===== src/rtl/alu_pipe_if.sv =====
// Request/response bundle for alu_pipe.
// Master drives requests and consumes results; slave is the ALU.
interface alu_pipe_if #(
    parameter int WIDTH = 32
);
    logic             in_valid;
    logic             in_ready;
    logic [WIDTH-1:0] A;
    logic [WIDTH-1:0] B;
    logic [3:0]       sel;
    logic             out_valid;
    logic             out_ready;
    logic [WIDTH-1:0] Y;
    logic             Zero;
    logic             Cout;
    logic             Borrow;
    logic             Overflow;
    logic             busy;

    modport master (
        output in_valid, A, B, sel, out_ready,
        input  in_ready, out_valid, Y, Zero, Cout, Borrow, Overflow, busy
    );

    modport slave (
        input  in_valid, A, B, sel, out_ready,
        output in_ready, out_valid, Y, Zero, Cout, Borrow, Overflow, busy
    );
endinterface


===== src/rtl/alu_pipe.sv =====
// Two-stage valid/ready ALU with an optional iterative shift-add multiplier.
// Stage 1 holds the operands; stage 2 is the result/flag register.
module alu_pipe #(
    parameter int WIDTH  = 32,
    parameter int MUL_EN = 1
) (
    input logic      Clock,
    input logic      Reset_n,
    alu_pipe_if.slave bus
);
    localparam int M  = WIDTH - 1;
    localparam int SH = $clog2(WIDTH);

    localparam logic [1:0] IDLE = 2'd0;
    localparam logic [1:0] RUN  = 2'd1;
    localparam logic [1:0] DONE = 2'd2;

    localparam logic [3:0] OP_ADD  = 4'd0;
    localparam logic [3:0] OP_SUB  = 4'd1;
    localparam logic [3:0] OP_AND  = 4'd2;
    localparam logic [3:0] OP_OR   = 4'd3;
    localparam logic [3:0] OP_XOR  = 4'd4;
    localparam logic [3:0] OP_INC  = 4'd5;
    localparam logic [3:0] OP_DEC  = 4'd6;
    localparam logic [3:0] OP_SLL  = 4'd7;
    localparam logic [3:0] OP_SRL  = 4'd8;
    localparam logic [3:0] OP_SRA  = 4'd9;
    localparam logic [3:0] OP_SLT  = 4'd10;
    localparam logic [3:0] OP_SLTU = 4'd11;
    localparam logic [3:0] OP_MUL  = 4'd12;

    logic             s1_valid;
    logic [WIDTH-1:0] s1_a;
    logic [WIDTH-1:0] s1_b;
    logic [3:0]       s1_sel;

    logic [1:0]         state;
    logic [SH-1:0]      cnt;
    logic [2*WIDTH-1:0] acc;

    logic s1_mul;
    logic s2_free;
    logic s1_adv;
    logic accept;
    logic mul_acc;

    assign s1_mul  = s1_valid && (MUL_EN != 0) && (s1_sel == OP_MUL);
    assign s2_free = !bus.out_valid || bus.out_ready;
    assign s1_adv  = s1_valid && s2_free && (!s1_mul || state == DONE);
    assign accept  = bus.in_valid && bus.in_ready;
    assign mul_acc = accept && (MUL_EN != 0) && (bus.sel == OP_MUL);

    assign bus.busy     = (MUL_EN != 0) && (state != IDLE);
    assign bus.in_ready = !bus.busy && (!s1_valid || s1_adv);

    always_ff @(posedge Clock or negedge Reset_n) begin
        if (!Reset_n) begin
            s1_valid <= 1'b0;
            s1_a     <= '0;
            s1_b     <= '0;
            s1_sel   <= '0;
        end else if (accept) begin
            s1_valid <= 1'b1;
            s1_a     <= bus.A;
            s1_b     <= bus.B;
            s1_sel   <= bus.sel;
        end else if (s1_adv) begin
            s1_valid <= 1'b0;
        end
    end

    // One shift-add step: add the multiplicand into the high half, shift right.
    logic [WIDTH-1:0] addend;
    logic [WIDTH:0]   hi_sum;

    assign addend = acc[0] ? s1_a : '0;
    assign hi_sum = {1'b0, acc[2*WIDTH-1:WIDTH]} + {1'b0, addend};

    always_ff @(posedge Clock or negedge Reset_n) begin
        if (!Reset_n) begin
            state <= IDLE;
            cnt   <= '0;
            acc   <= '0;
        end else begin
            case (state)
                IDLE: begin
                    if (mul_acc) begin
                        state <= RUN;
                        cnt   <= SH'(WIDTH - 1);
                        acc   <= {{WIDTH{1'b0}}, bus.B};
                    end
                end
                RUN: begin
                    acc <= {hi_sum, acc[WIDTH-1:1]};
                    if (cnt == '0) state <= DONE;
                    else           cnt   <= cnt - 1'b1;
                end
                DONE: begin
                    if (s1_adv) state <= IDLE;
                end
                default: state <= IDLE;
            endcase
        end
    end

    logic [WIDTH:0]   sum;
    logic [WIDTH:0]   inc;
    logic [WIDTH-1:0] diff;
    logic [WIDTH-1:0] dec;
    logic [SH-1:0]    sh;
    logic [WIDTH-1:0] r_y;
    logic             r_c;
    logic             r_b;
    logic             r_v;

    always_comb begin
        sum  = {1'b0, s1_a} + {1'b0, s1_b};
        inc  = {1'b0, s1_a} + {{WIDTH{1'b0}}, 1'b1};
        diff = s1_a - s1_b;
        dec  = s1_a - {{M{1'b0}}, 1'b1};
        sh   = s1_b[SH-1:0];
        r_y  = '0;
        r_c  = 1'b0;
        r_b  = 1'b0;
        r_v  = 1'b0;
        case (s1_sel)
            OP_ADD: begin
                r_y = sum[WIDTH-1:0];
                r_c = sum[WIDTH];
                r_v = (s1_a[M] == s1_b[M]) && (sum[M] != s1_a[M]);
            end
            OP_SUB: begin
                r_y = diff;
                r_b = s1_a < s1_b;
                r_v = (s1_a[M] != s1_b[M]) && (diff[M] != s1_a[M]);
            end
            OP_AND: r_y = s1_a & s1_b;
            OP_OR:  r_y = s1_a | s1_b;
            OP_XOR: r_y = s1_a ^ s1_b;
            OP_INC: begin
                r_y = inc[WIDTH-1:0];
                r_c = inc[WIDTH];
                r_v = !s1_a[M] && inc[M];
            end
            OP_DEC: begin
                r_y = dec;
                r_b = (s1_a == '0);
                r_v = s1_a[M] && !dec[M];
            end
            OP_SLL:  r_y = s1_a << sh;
            OP_SRL:  r_y = s1_a >> sh;
            OP_SRA:  r_y = $unsigned($signed(s1_a) >>> sh);
            OP_SLT:  r_y = {{M{1'b0}}, ($signed(s1_a) < $signed(s1_b))};
            OP_SLTU: r_y = {{M{1'b0}}, (s1_a < s1_b)};
            OP_MUL: begin
                if (MUL_EN != 0) begin
                    r_y = acc[WIDTH-1:0];
                    r_c = |acc[2*WIDTH-1:WIDTH];
                end
            end
            default: ;
        endcase
    end

    always_ff @(posedge Clock or negedge Reset_n) begin
        if (!Reset_n) begin
            bus.out_valid <= 1'b0;
            bus.Y         <= '0;
            bus.Zero      <= 1'b0;
            bus.Cout      <= 1'b0;
            bus.Borrow    <= 1'b0;
            bus.Overflow  <= 1'b0;
        end else if (s1_adv) begin
            bus.out_valid <= 1'b1;
            bus.Y         <= r_y;
            bus.Zero      <= (r_y == '0);
            bus.Cout      <= r_c;
            bus.Borrow    <= r_b;
            bus.Overflow  <= r_v;
        end else if (bus.out_ready) begin
            bus.out_valid <= 1'b0;
        end
    end
endmodule


===== src/flat_wrapper.sv =====
// flat-port wrapper written by rule: the top's interface ports become plain ports
module alu_pipe_flat 
#(
    parameter int WIDTH  = 32,
    parameter int MUL_EN = 1
)
  (Clock, Reset_n, bus_in_valid, bus_A, bus_B, bus_sel, bus_out_ready, bus_in_ready, bus_out_valid, bus_Y, bus_Zero, bus_Cout, bus_Borrow, bus_Overflow, bus_busy);
  alu_pipe_if #(.WIDTH(WIDTH)) bus_i ();
  input logic Clock;
  input logic Reset_n;
  input wire logic [$bits(bus_i.in_valid)-1:0] bus_in_valid;
  input wire logic [$bits(bus_i.A)-1:0] bus_A;
  input wire logic [$bits(bus_i.B)-1:0] bus_B;
  input wire logic [$bits(bus_i.sel)-1:0] bus_sel;
  input wire logic [$bits(bus_i.out_ready)-1:0] bus_out_ready;
  output wire logic [$bits(bus_i.in_ready)-1:0] bus_in_ready;
  output wire logic [$bits(bus_i.out_valid)-1:0] bus_out_valid;
  output wire logic [$bits(bus_i.Y)-1:0] bus_Y;
  output wire logic [$bits(bus_i.Zero)-1:0] bus_Zero;
  output wire logic [$bits(bus_i.Cout)-1:0] bus_Cout;
  output wire logic [$bits(bus_i.Borrow)-1:0] bus_Borrow;
  output wire logic [$bits(bus_i.Overflow)-1:0] bus_Overflow;
  output wire logic [$bits(bus_i.busy)-1:0] bus_busy;
  assign bus_i.in_valid = bus_in_valid;
  assign bus_i.A = bus_A;
  assign bus_i.B = bus_B;
  assign bus_i.sel = bus_sel;
  assign bus_i.out_ready = bus_out_ready;
  assign bus_in_ready = bus_i.in_ready;
  assign bus_out_valid = bus_i.out_valid;
  assign bus_Y = bus_i.Y;
  assign bus_Zero = bus_i.Zero;
  assign bus_Cout = bus_i.Cout;
  assign bus_Borrow = bus_i.Borrow;
  assign bus_Overflow = bus_i.Overflow;
  assign bus_busy = bus_i.busy;
  alu_pipe #(.WIDTH(WIDTH), .MUL_EN(MUL_EN)) u_core (.Clock(Clock), .Reset_n(Reset_n), .bus(bus_i));
endmodule

===== config.mk =====
export PLATFORM = asap7
export DESIGN_NAME = alu_pipe_flat
export DESIGN_NICKNAME = d
export VERILOG_FILES = /design/src/rtl/alu_pipe_if.sv /design/src/rtl/alu_pipe.sv /design/src/flat_wrapper.sv
export SDC_FILE = /design/constraint.sdc
export NUM_CORES = 1
export LEC_CHECK = 0
export ABC_CLOCK_PERIOD_IN_PS = 1545
export BUFFER_PORTS_ARGS = -buffer_cell BUFx2_ASAP7_75t_R
export CAP_MARGIN = 20
export CORE_MARGIN = 1
export CORE_UTILIZATION = 43
export CORNER = TC
export DETAILED_ROUTE_END_ITERATION = 8
export HOLD_SLACK_MARGIN = 6.0
export PLACE_DENSITY_LB_ADDON = 0.3
export SLEW_MARGIN = 5
export SYNTH_ARGS = -nofsm -noshare
export SYNTH_HDL_FRONTEND = slang
export SYNTH_SLANG_ARGS = --single-unit

===== constraint.sdc =====
# times in ps, capacitances in fF
create_clock -name Clock -period 1545 [get_ports Clock]
set_clock_uncertainty 10 [all_clocks]
set_input_delay 309 -clock Clock [delete_from_list [all_inputs] [get_ports Clock]]
set_output_delay 309 -clock Clock [all_outputs]
set_load 3 [all_outputs]

==> results of run 1 <==
## cell families (layout without fill, tap and decap cells)
logic type,count (synthesis),after routing,synth area share (%)
AND/OR/NAND/NOR,1047,1047,27.84
buffers and inverters,417,325,7.649
adder cells (fa/ha/maj),52,52,2.034
XOR/XNOR,151,151,6.996
AO/OA/AOI/OAI,1057,1057,36.08
other,1,177,0.01264
flip-flops,177,177,19.38
## sequential cells by signal, indices dropped and copies added (netlist names)
name	cells
u_core.acc	64
u_core.bus.Borrow	1
u_core.bus.Cout	1
u_core.bus.Overflow	1
u_core.bus.Y	32
u_core.bus.Zero	1
u_core.bus.out_valid	1
u_core.cnt	5
u_core.s1_a	32
u_core.s1_b	32
u_core.s1_sel	4
u_core.s1_valid	1
u_core.state	2
## cell type report
cell class | instances | area [um^2] | area share (%)
clock buffer | 17 | 5.307 | 1.463
clock inverter | 15 | 4.228 | 1.166
inverter | 138 | 6.109 | 1.684
multi-input combinational | 2307 | 252.6 | 69.62
sequential | 177 | 67.10 | 18.50
tap | 261 | 7.611 | 2.098
tie | 177 | 7.742 | 2.134
timing repair buffer | 155 | 12.12 | 3.340
## path summary, 6_finish.rpt
kind | to | depth (start not counted)
worst max register to register | u_core.acc[38] | 10
worst max-delay path | bus_in_ready | 6
max in group asynchronous | u_core.s1_a[26] | 2
worst min register to register | u_core.bus.Overflow | 1
worst min-delay path | u_core.bus.Overflow | 1
min in group asynchronous | u_core.acc[47] | 1
## stage by stage
| stage | hold slack, ps | cells |
|---|---|---|
| 2_1_floorplan | 45.21 | 3078 |
| 3_3_place_gp | 49.10 | 3215 |
| 3_5_place_dp | 49.69 | 3215 |
| 4_1_cts | 49.16 | 3247 |
| 5_1_grt | 50.26 | 3247 |
| 6_report | 48.20 | 3247 |
## synthesized netlist by cell type, types with 2 or more instances
cell type and count:
AOI211x1 24, FAx1 3, OR2x2 152, BUFx2 276, INVx1 138, DFFASRHQNx1 177
AO21x1 240, AOI221x1 14, OR5x1 12, BUFx3 2, AO22x1 43, OAI22x1 26
AND5x2 2, AO211x2 15, NOR3x1 11, OR4x1 64, AOI21x1 92, AND2x2 156
AO32x1 48, XNOR2x2 129, OA222x2 7, OR3x1 148, OA221x2 5, AO222x2 4
NAND3x1 10, NOR2x1 110, OA21x2 157, OA31x2 7, AND5x1 23, AO31x2 2
OAI21x1 51, OA22x2 35, AO221x1 41, AND4x1 60, OA33x2 9, XOR2x2 22
MAJx2 49, AND3x1 110, OA211x2 220, AOI22x1 15, NAND2x1 188
## placed cells by master, fill, tap and decap left out, types with 9 or more instances in the layout
master / count
BUFx2: 109
OAI21x1: 51
DFFASRHQNx1: 177
AO22x1: 43
XNOR2x2: 129
OR5x1: 12
AOI22x1: 15
AND2x2: 156
OA21x2: 157
AO32x1: 48
NAND2x1: 188
AOI21x1: 92
BUFx16f: 16
AO21x1: 239
MAJx2: 49
INVx1: 134
TIEHIx1: 177
OR4x1: 64
BUFx3: 43
NOR3x1: 11
AND4x1: 60
OA33x2: 9
OAI22x1: 26
AOI211x1: 24
AO221x1: 41
OR3x1: 148
AO211x2: 15
NOR2x1: 110
AND5x1: 23
OA211x2: 220
OA22x2: 35
AOI221x1: 14
XOR2x2: 22
NAND3x1: 10
AND3x1: 110
OR2x2: 152
## metal layers
layer | wire [um] | GRT usage [%]
M7 | 20 | 0.2277
M6 | 40 | 0.2887
M5 | 573 | 4.654
M4 | 2315 | 7.961
M3 | 5466 | 28.26
M2 | 3974 | 34.87
==> metrics, run 1 <==
CTS tree built; share of layout cells above drive strength 1 between 30% and 40%; r2r setup slk around 750 ps; total gr overflow 0; RSZ-0062 raised after global routing false; final worst setup slack ~660 ps; Final #Nets roughly 3000; drt first-iter violations roughly 1100; HPWL Detailed around 9.3 mm; Final Cycle Share a little under three fifths; cell taking the most area after synthesis DFFASRHQNx1; n_diodes 0; Post-Syn Area 346.2 um^2; total CTS buffers 17; core area between 700 and 800 um^2; PortBufs 110; Unique masters post-synth 46; All-Layer GR Usage 15.42%; CP max stage delay 150 ps; Routed Wire Length roughly 12 mm; achievable frequency 1.133 GHz; via count between 30000 and 40000; Synth Flop Type DFFASRHQNx1; Row Count 104; first-pass GRT wire length 17.28 mm; ANT nets after route 0; CP Cell Sequence NAND2x1, NOR2x1, AND2x2, AOI21x1, OA211x2, BUFx2; Via density just under 10; top cell type's share of synthesized area about a fifth; Setup Crit Path Kind reg -> out; CP Launch Point u_core.s1_sel[0]; final hold violation count 0; worst-margin pin slew ~340 ps; clock root cell BUFx8; Slew Limit Fails 32; failing checks slew limit; largest net degree at the start of global routing 96; crit path buf inv count 1; crit path max fanout 28; Gate Count Post-Synth between 2000 and 3000; DRT Pass-1 Iters 5; Resized Gates After CTS 0; post-cts hold buffer count 0; HP Class reg -> reg; pre-CTS setup slack 759.6 ps; die height about 30 um; vias in the first global route roughly 27000; die area approximately 920 um^2; crit path time final slightly below 900 ps; Final Util a little under half; Clock Pin Slew Worst Setup and Hold Paths roughly 18 ps; Area after DPL 353.2 um^2; CP Launch Type register; Filler Cell Count between 4000 and 5000; Finished Cell Area approximately 360 um^2; Max clock buf depth 2; Worst Setup End Kind output pin; htree depth 4; Final setup viols 0; top area cells in the synthesized netlist DFFASRHQNx1, OA211x2, AO21x1, XNOR2x2, BUFx2; slew margin rel. -5.388%; worst path required time approximately 1200 ps; CP arrival 564 ps; Syn Area/Cell between 0.1 and 0.15 um^2; Max stage delay cell, worst path DFFASRHQNx1; WL per Instance 3.816 um; FF+latch count, synth around 180; run status complete, but fails checks; Die W roughly 30 um; GP Congestion 0.7303; area grow syn2layout 4.798%; worst-skew pair later-pin latency between 90 and 100 ps; sequential share of the synthesized area about a fifth; # DRC 0; Post-CTS Setup Inserts 0; Final TNS setup 0 ps; hold_sp u_core.bus.Overflow; delay-heaviest family, CP simple AND/OR/NAND/NOR gates; Worst R2R Start u_core.s1_sel[0]; ys async rst share between 90% and 100%; Initial Util around 44%; Yosys warnings 1; clk sink count roughly 180; max-cap viol count 0; I/O pin count around 110
Power of run 1 is not shown: default switching activity piles up to over one toggle a cycle in this logic, so the estimate is an artifact.
==> run 2, diff against run 1 <==
--- a/config.mk
+++ b/config.mk
@@ -5,7 +5,8 @@
 export SDC_FILE = /design/constraint.sdc
 export NUM_CORES = 1
 export LEC_CHECK = 0
-export ABC_CLOCK_PERIOD_IN_PS = 1545
+export ABC_AREA = 1
+export ABC_CLOCK_PERIOD_IN_PS = 720
 export BUFFER_PORTS_ARGS = -buffer_cell BUFx2_ASAP7_75t_R
 export CAP_MARGIN = 20
 export CORE_MARGIN = 1
==> constraint.sdc (replaced) <==
# times in ps, capacitances in fF
create_clock -name Clock -period 720 [get_ports Clock]
set_clock_uncertainty 10 [all_clocks]
set_input_delay 144 -clock Clock [delete_from_list [all_inputs] [get_ports Clock]]
set_output_delay 144 -clock Clock [all_outputs]
set_load 3 [all_outputs]
==> metrics, run 2 <==
reg2reg end u_core.bus.Overflow; Yosys warnings 1 (unchanged); M3 wire length 5.686 mm (+4.0%); Post-Syn Area 373.7 um^2 (+8.0%); vias in the first global route 26804 (+1.0%); clock root cell BUFx8; Row Count 108 (+3.8%); I/O pin count 111 (unchanged); CP arrival 638 ps (+74 ps); # DRC 0 (unchanged); Largest register FFs 64 (unchanged); count leader, synth NOR2x1; WL per Instance 3.216 um (-16%); Max IR drop VDD around 0.0042 V; CP Launch Point u_core.s1_a[5]; DRT Pass-1 Iters 4 (-1); Worst Setup End Kind register; ys async rst share 100.0% (unchanged); Setup Crit Path Kind reg -> reg; Post-CTS Setup Inserts 0 (unchanged); die area 991.1 um^2 (+7.4%); GP Congestion 0.6979 (-4.4%); max-cap viol count 0 (unchanged); CP Cell Sequence INVx1, NAND2x1, AOI21x1, AOI21x1, OAI21x1, NAND2x1, NAND2x1, NAND2x1, INVx1, NOR2x1, INVx1, OR3x1, OA211x2, AOI22x1; largest family of logic cells by synthesized area compound AO/OA/AOI/OAI gates; total CTS buffers 17 (unchanged); Resized Gates After CTS 0 (unchanged); slew margin rel. 4.412% (+9.8 points); Max clock buf depth 2 (unchanged); DRT M2 WL 4.405 mm (+11%); FF+latch count, synth 177 (unchanged); Simple-Gate Fraction of Synth Area 33.69% (+5.8 points); Clock Pin Slew Worst Setup and Hold Paths 16 ps (-2 ps); most frequent cells in the layout NOR2x1, NAND2x1, INVx1; Biggest register u_core.acc; Final Cycle Share 80.09%; HPWL Detailed 10.06 mm (+8.2%); Routed Wire Length 12.51 mm (+0.94%); largest net degree at the start of global routing 83 (-14%); worst-skew pair later-pin latency 100 ps (about the same); core area 858.2 um^2 (+8.0%); sequential share of the synthesized area 17.95% (-1.4 points); PortBufs 110 (unchanged); Unique masters post-synth 42 (-8.7%); commonest non-fill, non-tap cell in the layout NOR2x1; crit path max fanout 13 (-54%); final hold violation count 0 (unchanged); Pleak slightly below 300 nW; power per cell area between 10000 and 15000 mW/mm^2; M4 wire length 2.019 mm (-13%); via count 32609 (+1.3%); adder-cell share of the synthesized area 0.1638% (-1.9 points); post-cts hold buffer count 0 (unchanged); area grow syn2layout 5.723%; Post-synth top cells NOR2x1, NAND2x1, INVx1, AO21x1, OAI21x1; achievable frequency ~1.7 GHz; drt first-iter violations 698 (-34%); r2r setup slk 143 ps (-607 ps); top cell type's share of synthesized area 17.95% (-1.4 points); Max stage delay cell, worst path DFFASRHQNx1; Synth Flop Type DFFASRHQNx1; CP Launch Type register; HP Class reg -> reg; share of layout cells above drive strength 1 15.73% (-23 points); Compound-Gate Fraction of Synth Area 35.58% (-0.50 points); n_diodes 0 (unchanged); Final #Nets 3681 (+21%); XOR/XNOR share of the synthesized area 3.905% (-3.1 points); Slew Limit Fails 0 (-100%); cell taking the most area after synthesis DFFASRHQNx1; CTS tree built; reg2reg path depth 14 (+4); crit path time final just under 600 ps; total gr overflow 0 (unchanged); pre-CTS setup slack 140.6 ps (-619.1 ps); Final setup viols 0 (unchanged); Syn Area/Cell 0.1086 um^2 (-8.9%); All-Layer GR Usage 14.77% (-0.65 points); end point of the critical path u_core.bus.Overflow; first-pass GRT wire length 17.54 mm (+1.5%); worst-margin pin slew 305.9 ps (-31.36 ps); final worst setup slack 143.3 ps (-519.1 ps); Initial Util 43.55% (about the same); top area cells in the synthesized netlist DFFASRHQNx1, NOR2x1, OAI21x1, AOI21x1, NAND2x1; htree depth 4 (unchanged); Gate Count Post-Synth 3441 (+19%); worst path required time 781 ps (-445 ps); Final TNS setup 0 ps (unchanged); die height 31.48 um (+3.7%); Worst R2R Start u_core.s1_a[5]; RSZ-0062 raised after global routing false; Die W 31.48 um (+3.7%); ANT nets after route 0 (unchanged); CP max stage delay 116 ps (-34 ps); Most common cell on crit path NAND2x1; run status completed; clk sink count 177 (unchanged); Filler Cell Count 4961 (+21%); Via density 8.385 (-15%)
run 2: through the flow:
| step | cell area, um^2 | hold WS (ps) | cells | utilization (%) | total power, mW |
|---|---|---|---|---|---|
| 2_1_floorplan | 381.4 | 45.42 | 3617 | - | 4.081 |
| 3_3_place_gp | 387.8 | 47.63 | 3858 | 45.19 | 4.695 |
| 3_5_place_dp | 387.8 | 49.69 | 3858 | 45.19 | 4.710 |
| 4_1_cts | 395.1 | 49.30 | 3889 | 46.04 | 5.030 |
| 5_1_grt | 395.1 | 50.08 | 3889 | 46.04 | 5.249 |
| 6_report | 395.1 | 47.66 | 3889 | 46.04 | 5.114 |
run 2: worst min path at each step:
stage / start / endpoint / depth (start not counted)
after floorplan: u_core.cnt[2] / u_core.cnt[2] / 1
after global placement: u_core.cnt[2] / u_core.cnt[2] / 1
after detailed placement: u_core.cnt[2] / u_core.cnt[2] / 1
after CTS: u_core.cnt[2] / u_core.cnt[2] / 1
after global routing: u_core.cnt[2] / u_core.cnt[2] / 1
final: u_core.cnt[2] / u_core.cnt[2] / 1
run 2: critical path, delay by kind of cell, from the launching register on:
kind | cells | cell delay (ps)
simple gates | 6 | 172
compound gates | 5 | 140
flops | 1 | 116
buf+inv | 3 | 114
run 2: logic make-up after synthesis:
logic type / count (synthesis)
adder cells (fa/ha/maj): 3
flip-flops: 177
buffers and inverters: 599
AO/OA/AOI/OAI: 1221
AND/OR/NAND/NOR: 1349
other: 1
XOR/XNOR: 91
run 2: layout make-up:
cell class | instances | area (um^2) | area share [%]
Clock buffer | 19 | 5.686 | 1.439
Clock inverter | 12 | 1.633 | 0.4133
Inverter | 414 | 18.39 | 4.653
Multi-Input combinational cell | 2664 | 274.1 | 69.37
Sequential cell | 177 | 67.10 | 16.98
Tap cell | 271 | 7.902 | 2.000
Tie cell | 177 | 7.742 | 1.959
Timing Repair Buffer | 155 | 12.58 | 3.184
run 2: layer usage:
metal  vias to the layer above  track usage (%)  share of wire [%]
M7                           -                0                  0
M6                           0                0              0.072
M5                          11            3.215                3.1
M4                         252            6.145                 16
M3                        2892            28.11                 45
M2                       17900            34.89                 35
M1                       11554                -                  -
run 2: power breakdown:
| part | switching, mW | leakage [nW] | internal (mW) |
|---|---|---|---|
| clock network | 0.140 | 10.5 | 0.179 |
| registers | 0.221 | 29.5 | 0.466 |
| logic | 2.72 | 252 | 1.39 |
| total | 3.08 | 292 | 2.03 |
(Power assumes the default switching activity.)
==> run 3, diff against run 2 <==
--- a/config.mk
+++ b/config.mk
@@ -6,7 +6,7 @@
 export NUM_CORES = 1
 export LEC_CHECK = 0
 export ABC_AREA = 1
-export ABC_CLOCK_PERIOD_IN_PS = 720
+export ABC_CLOCK_PERIOD_IN_PS = 502
 export BUFFER_PORTS_ARGS = -buffer_cell BUFx2_ASAP7_75t_R
 export CAP_MARGIN = 20
 export CORE_MARGIN = 1
==> constraint.sdc (replaced) <==
# times in ps, capacitances in fF
create_clock -name Clock -period 502 [get_ports Clock]
set_clock_uncertainty 10 [all_clocks]
set_input_delay 100.4 -clock Clock [delete_from_list [all_inputs] [get_ports Clock]]
set_output_delay 100.4 -clock Clock [all_outputs]
set_load 3 [all_outputs]
==> metrics, run 3 (synthesis gave the netlist of run 2 again) <==
run status complete, but fails checks; failing checks setup timing; Routed Wire Length 12.91 mm (+3.2%); Row Count 108 (unchanged); Die W 31.48 um (unchanged); final worst setup slack -0.2890 ps (-143.6 ps); total CTS buffers 17 (unchanged); achievable frequency 1.991 GHz (+15%); Via density 8.298 (-1.0%); Slew Limit Fails 0 (unchanged); worst-margin pin slew 212.8 ps (-93.05 ps); Final Util 48.14% (+2.1 points); Final TNS setup -0.2890 ps (-0.2890 ps); clk sink count 177 (unchanged); commonest non-fill, non-tap cell in the layout NOR2x1; Filler Cell Count 4831 (-2.6%); ANT nets after route 0 (unchanged); htree depth 4 (unchanged); via count 33624 (+3.1%); die height 31.48 um (unchanged); post-cts hold buffer count 0 (unchanged); Hold WS 9.324 ps (-38.33 ps); first-pass GRT wire length 17.99 mm (+2.6%); Max clock buf depth 2 (unchanged); max-cap viol count 0 (unchanged); Clock Pin Slew Worst Setup and Hold Paths 16 ps (about the same); Biggest register u_core.acc; slew margin rel. 33.49% (+29 points); WL per Instance 3.185 um (-0.95%); Largest register FFs 64 (unchanged); most frequent cells in the layout NOR2x1, NAND2x1, INVx1; GP Congestion 0.7085 (+1.5%); crit path max fanout 32 (+19); core area 858.2 um^2 (unchanged); Max IR drop VDD 0.005868 V (+41%); CTS tree built; RSZ-0062 raised after global routing true; share of layout cells above drive strength 1 19.47% (+3.7 points); Worst Setup End Kind register; DRT Pass-1 Iters 4 (unchanged); worst-skew pair later-pin latency 91 ps (-9 ps); Pwr Total 7.687 mW (+50%); Setup Crit Path Kind reg -> reg; crit path time final 502.3 ps (-74.36 ps); clock root cell BUFx8; CP Launch Type register; vias in the first global route 27544 (+2.8%); Pleak 317.5 nW (+8.6%); Final setup viols 1 (+1); I/O pin count 111 (unchanged); largest net degree at the start of global routing 66 (-20%); HPWL Detailed 10.70 mm (+6.3%); worst path required time 566 ps (-215 ps); area grow syn2layout 10.54%; PortBufs 110 (unchanged); final hold violation count 0 (unchanged); All-Layer GR Usage 15.18% (+0.41 points); Final #Nets 3843 (+4.4%); n_diodes 0 (unchanged); Final Cycle Share 100.1% (+20 points); total gr overflow 0 (unchanged); CP arrival 566 ps (-72 ps); die area 991.1 um^2 (unchanged); power per cell area 18610 mW/mm^2 (+44%); drt first-iter violations 693 (-0.72%); # DRC 0 (unchanged); Initial Util 43.55% (unchanged); HP Class in -> async
## run 3: changes by cell type in the layout (fill, tap and decap cells not counted), moves of 3 or more
cell,delta
NAND2x1,-3
INVx6,-3
INVx4,-3
BUFx3,+131
BUFx6f,+25
CKINVDCx8,+4
NAND2x2,+3
BUFx10,+4
## run 3: path summary, 6_finish.rpt
path                                start               end  slack [ps]  cells past startpoint
setup reg to reg           u_core.s1_b[1]   u_core.bus.Zero        -0.3                     17
hold reg to reg             u_core.cnt[2]     u_core.cnt[2]          47                      1
min in group Clock              bus_B[21]   u_core.s1_b[21]          25                      2
max in group asynchronous         Reset_n  u_core.bus.Y[26]         298                      2
setup / recovery           u_core.s1_b[1]   u_core.bus.Zero        -0.3                     17
hold / removal                    Reset_n    u_core.acc[53]           9                      1
## run 3: repair_timing
action / CTS / global route
setup endpoints to repair: 1 / 3
gates resized for setup: 1 / 10
setup buffers: 3 / 15
pin swaps: 0 / 5
endpoints found under the hold margin: 0 / 0
gates cloned: 0 / 1
## run 3: metal layers
metal  wire, um  global-route usage, %  up-vias
M5          410                  3.355       19
M7            1                      0        -
M3         5923                  29.08     3013
M6           38                 0.1183        2
M1            -                      -    11879
M4         2052                  6.560      268
M2         4480                  35.29    18443
## run 3: through the flow
stage / worst slack (ps) / cells / cell area, um^2
floorplan: 2.458 / 3617 / 381.7
global placement: -1.697 / 4001 / 402.2
detailed placement: -2.626 / 4001 / 402.2
CTS: 1.252 / 4036 / 411.4
global route: -4.901 / 4052 / 413.2
finish: -0.2890 / 4052 / 413.2
## run 3: critical path, cell delays in order (launching register included)
cell         delay, ps
DFFASRHQNx1         72
BUFx6f              38
BUFx6f              46
NOR2x1              26
INVx1               20
NAND2x1             14
INVx1               15
OA21x2              23
NOR2x1              16
OAI21x1             13
NAND2x1             18
NOR2x1              18
NAND3x1             23
NOR3x1              31
NAND2x1             23
NOR3x1              19
NAND3x1             20
OAI21x1             11
## run 3: layout make-up
| class | instances | area [um^2] | share of cell area, % |
|---|---|---|---|
| sequential | 177 | 67.10 | 16.24 |
| inverter | 414 | 18.40 | 4.454 |
| timing repair buffer | 317 | 28.85 | 6.984 |
| tie | 177 | 7.742 | 1.874 |
| multi-input combinational | 2664 | 274.3 | 66.39 |
| clock buffer | 17 | 5.307 | 1.285 |
| tap | 271 | 7.902 | 1.913 |
| clock inverter | 15 | 3.572 | 0.8646 |
## run 3: power breakdown
group	internal [mW]	leakage (nW)	total [mW]	switching, mW
clock network	0.250	10.9	0.472	0.222
registers	0.668	29.5	0.906	0.238
logic	2.23	277	6.31	4.08
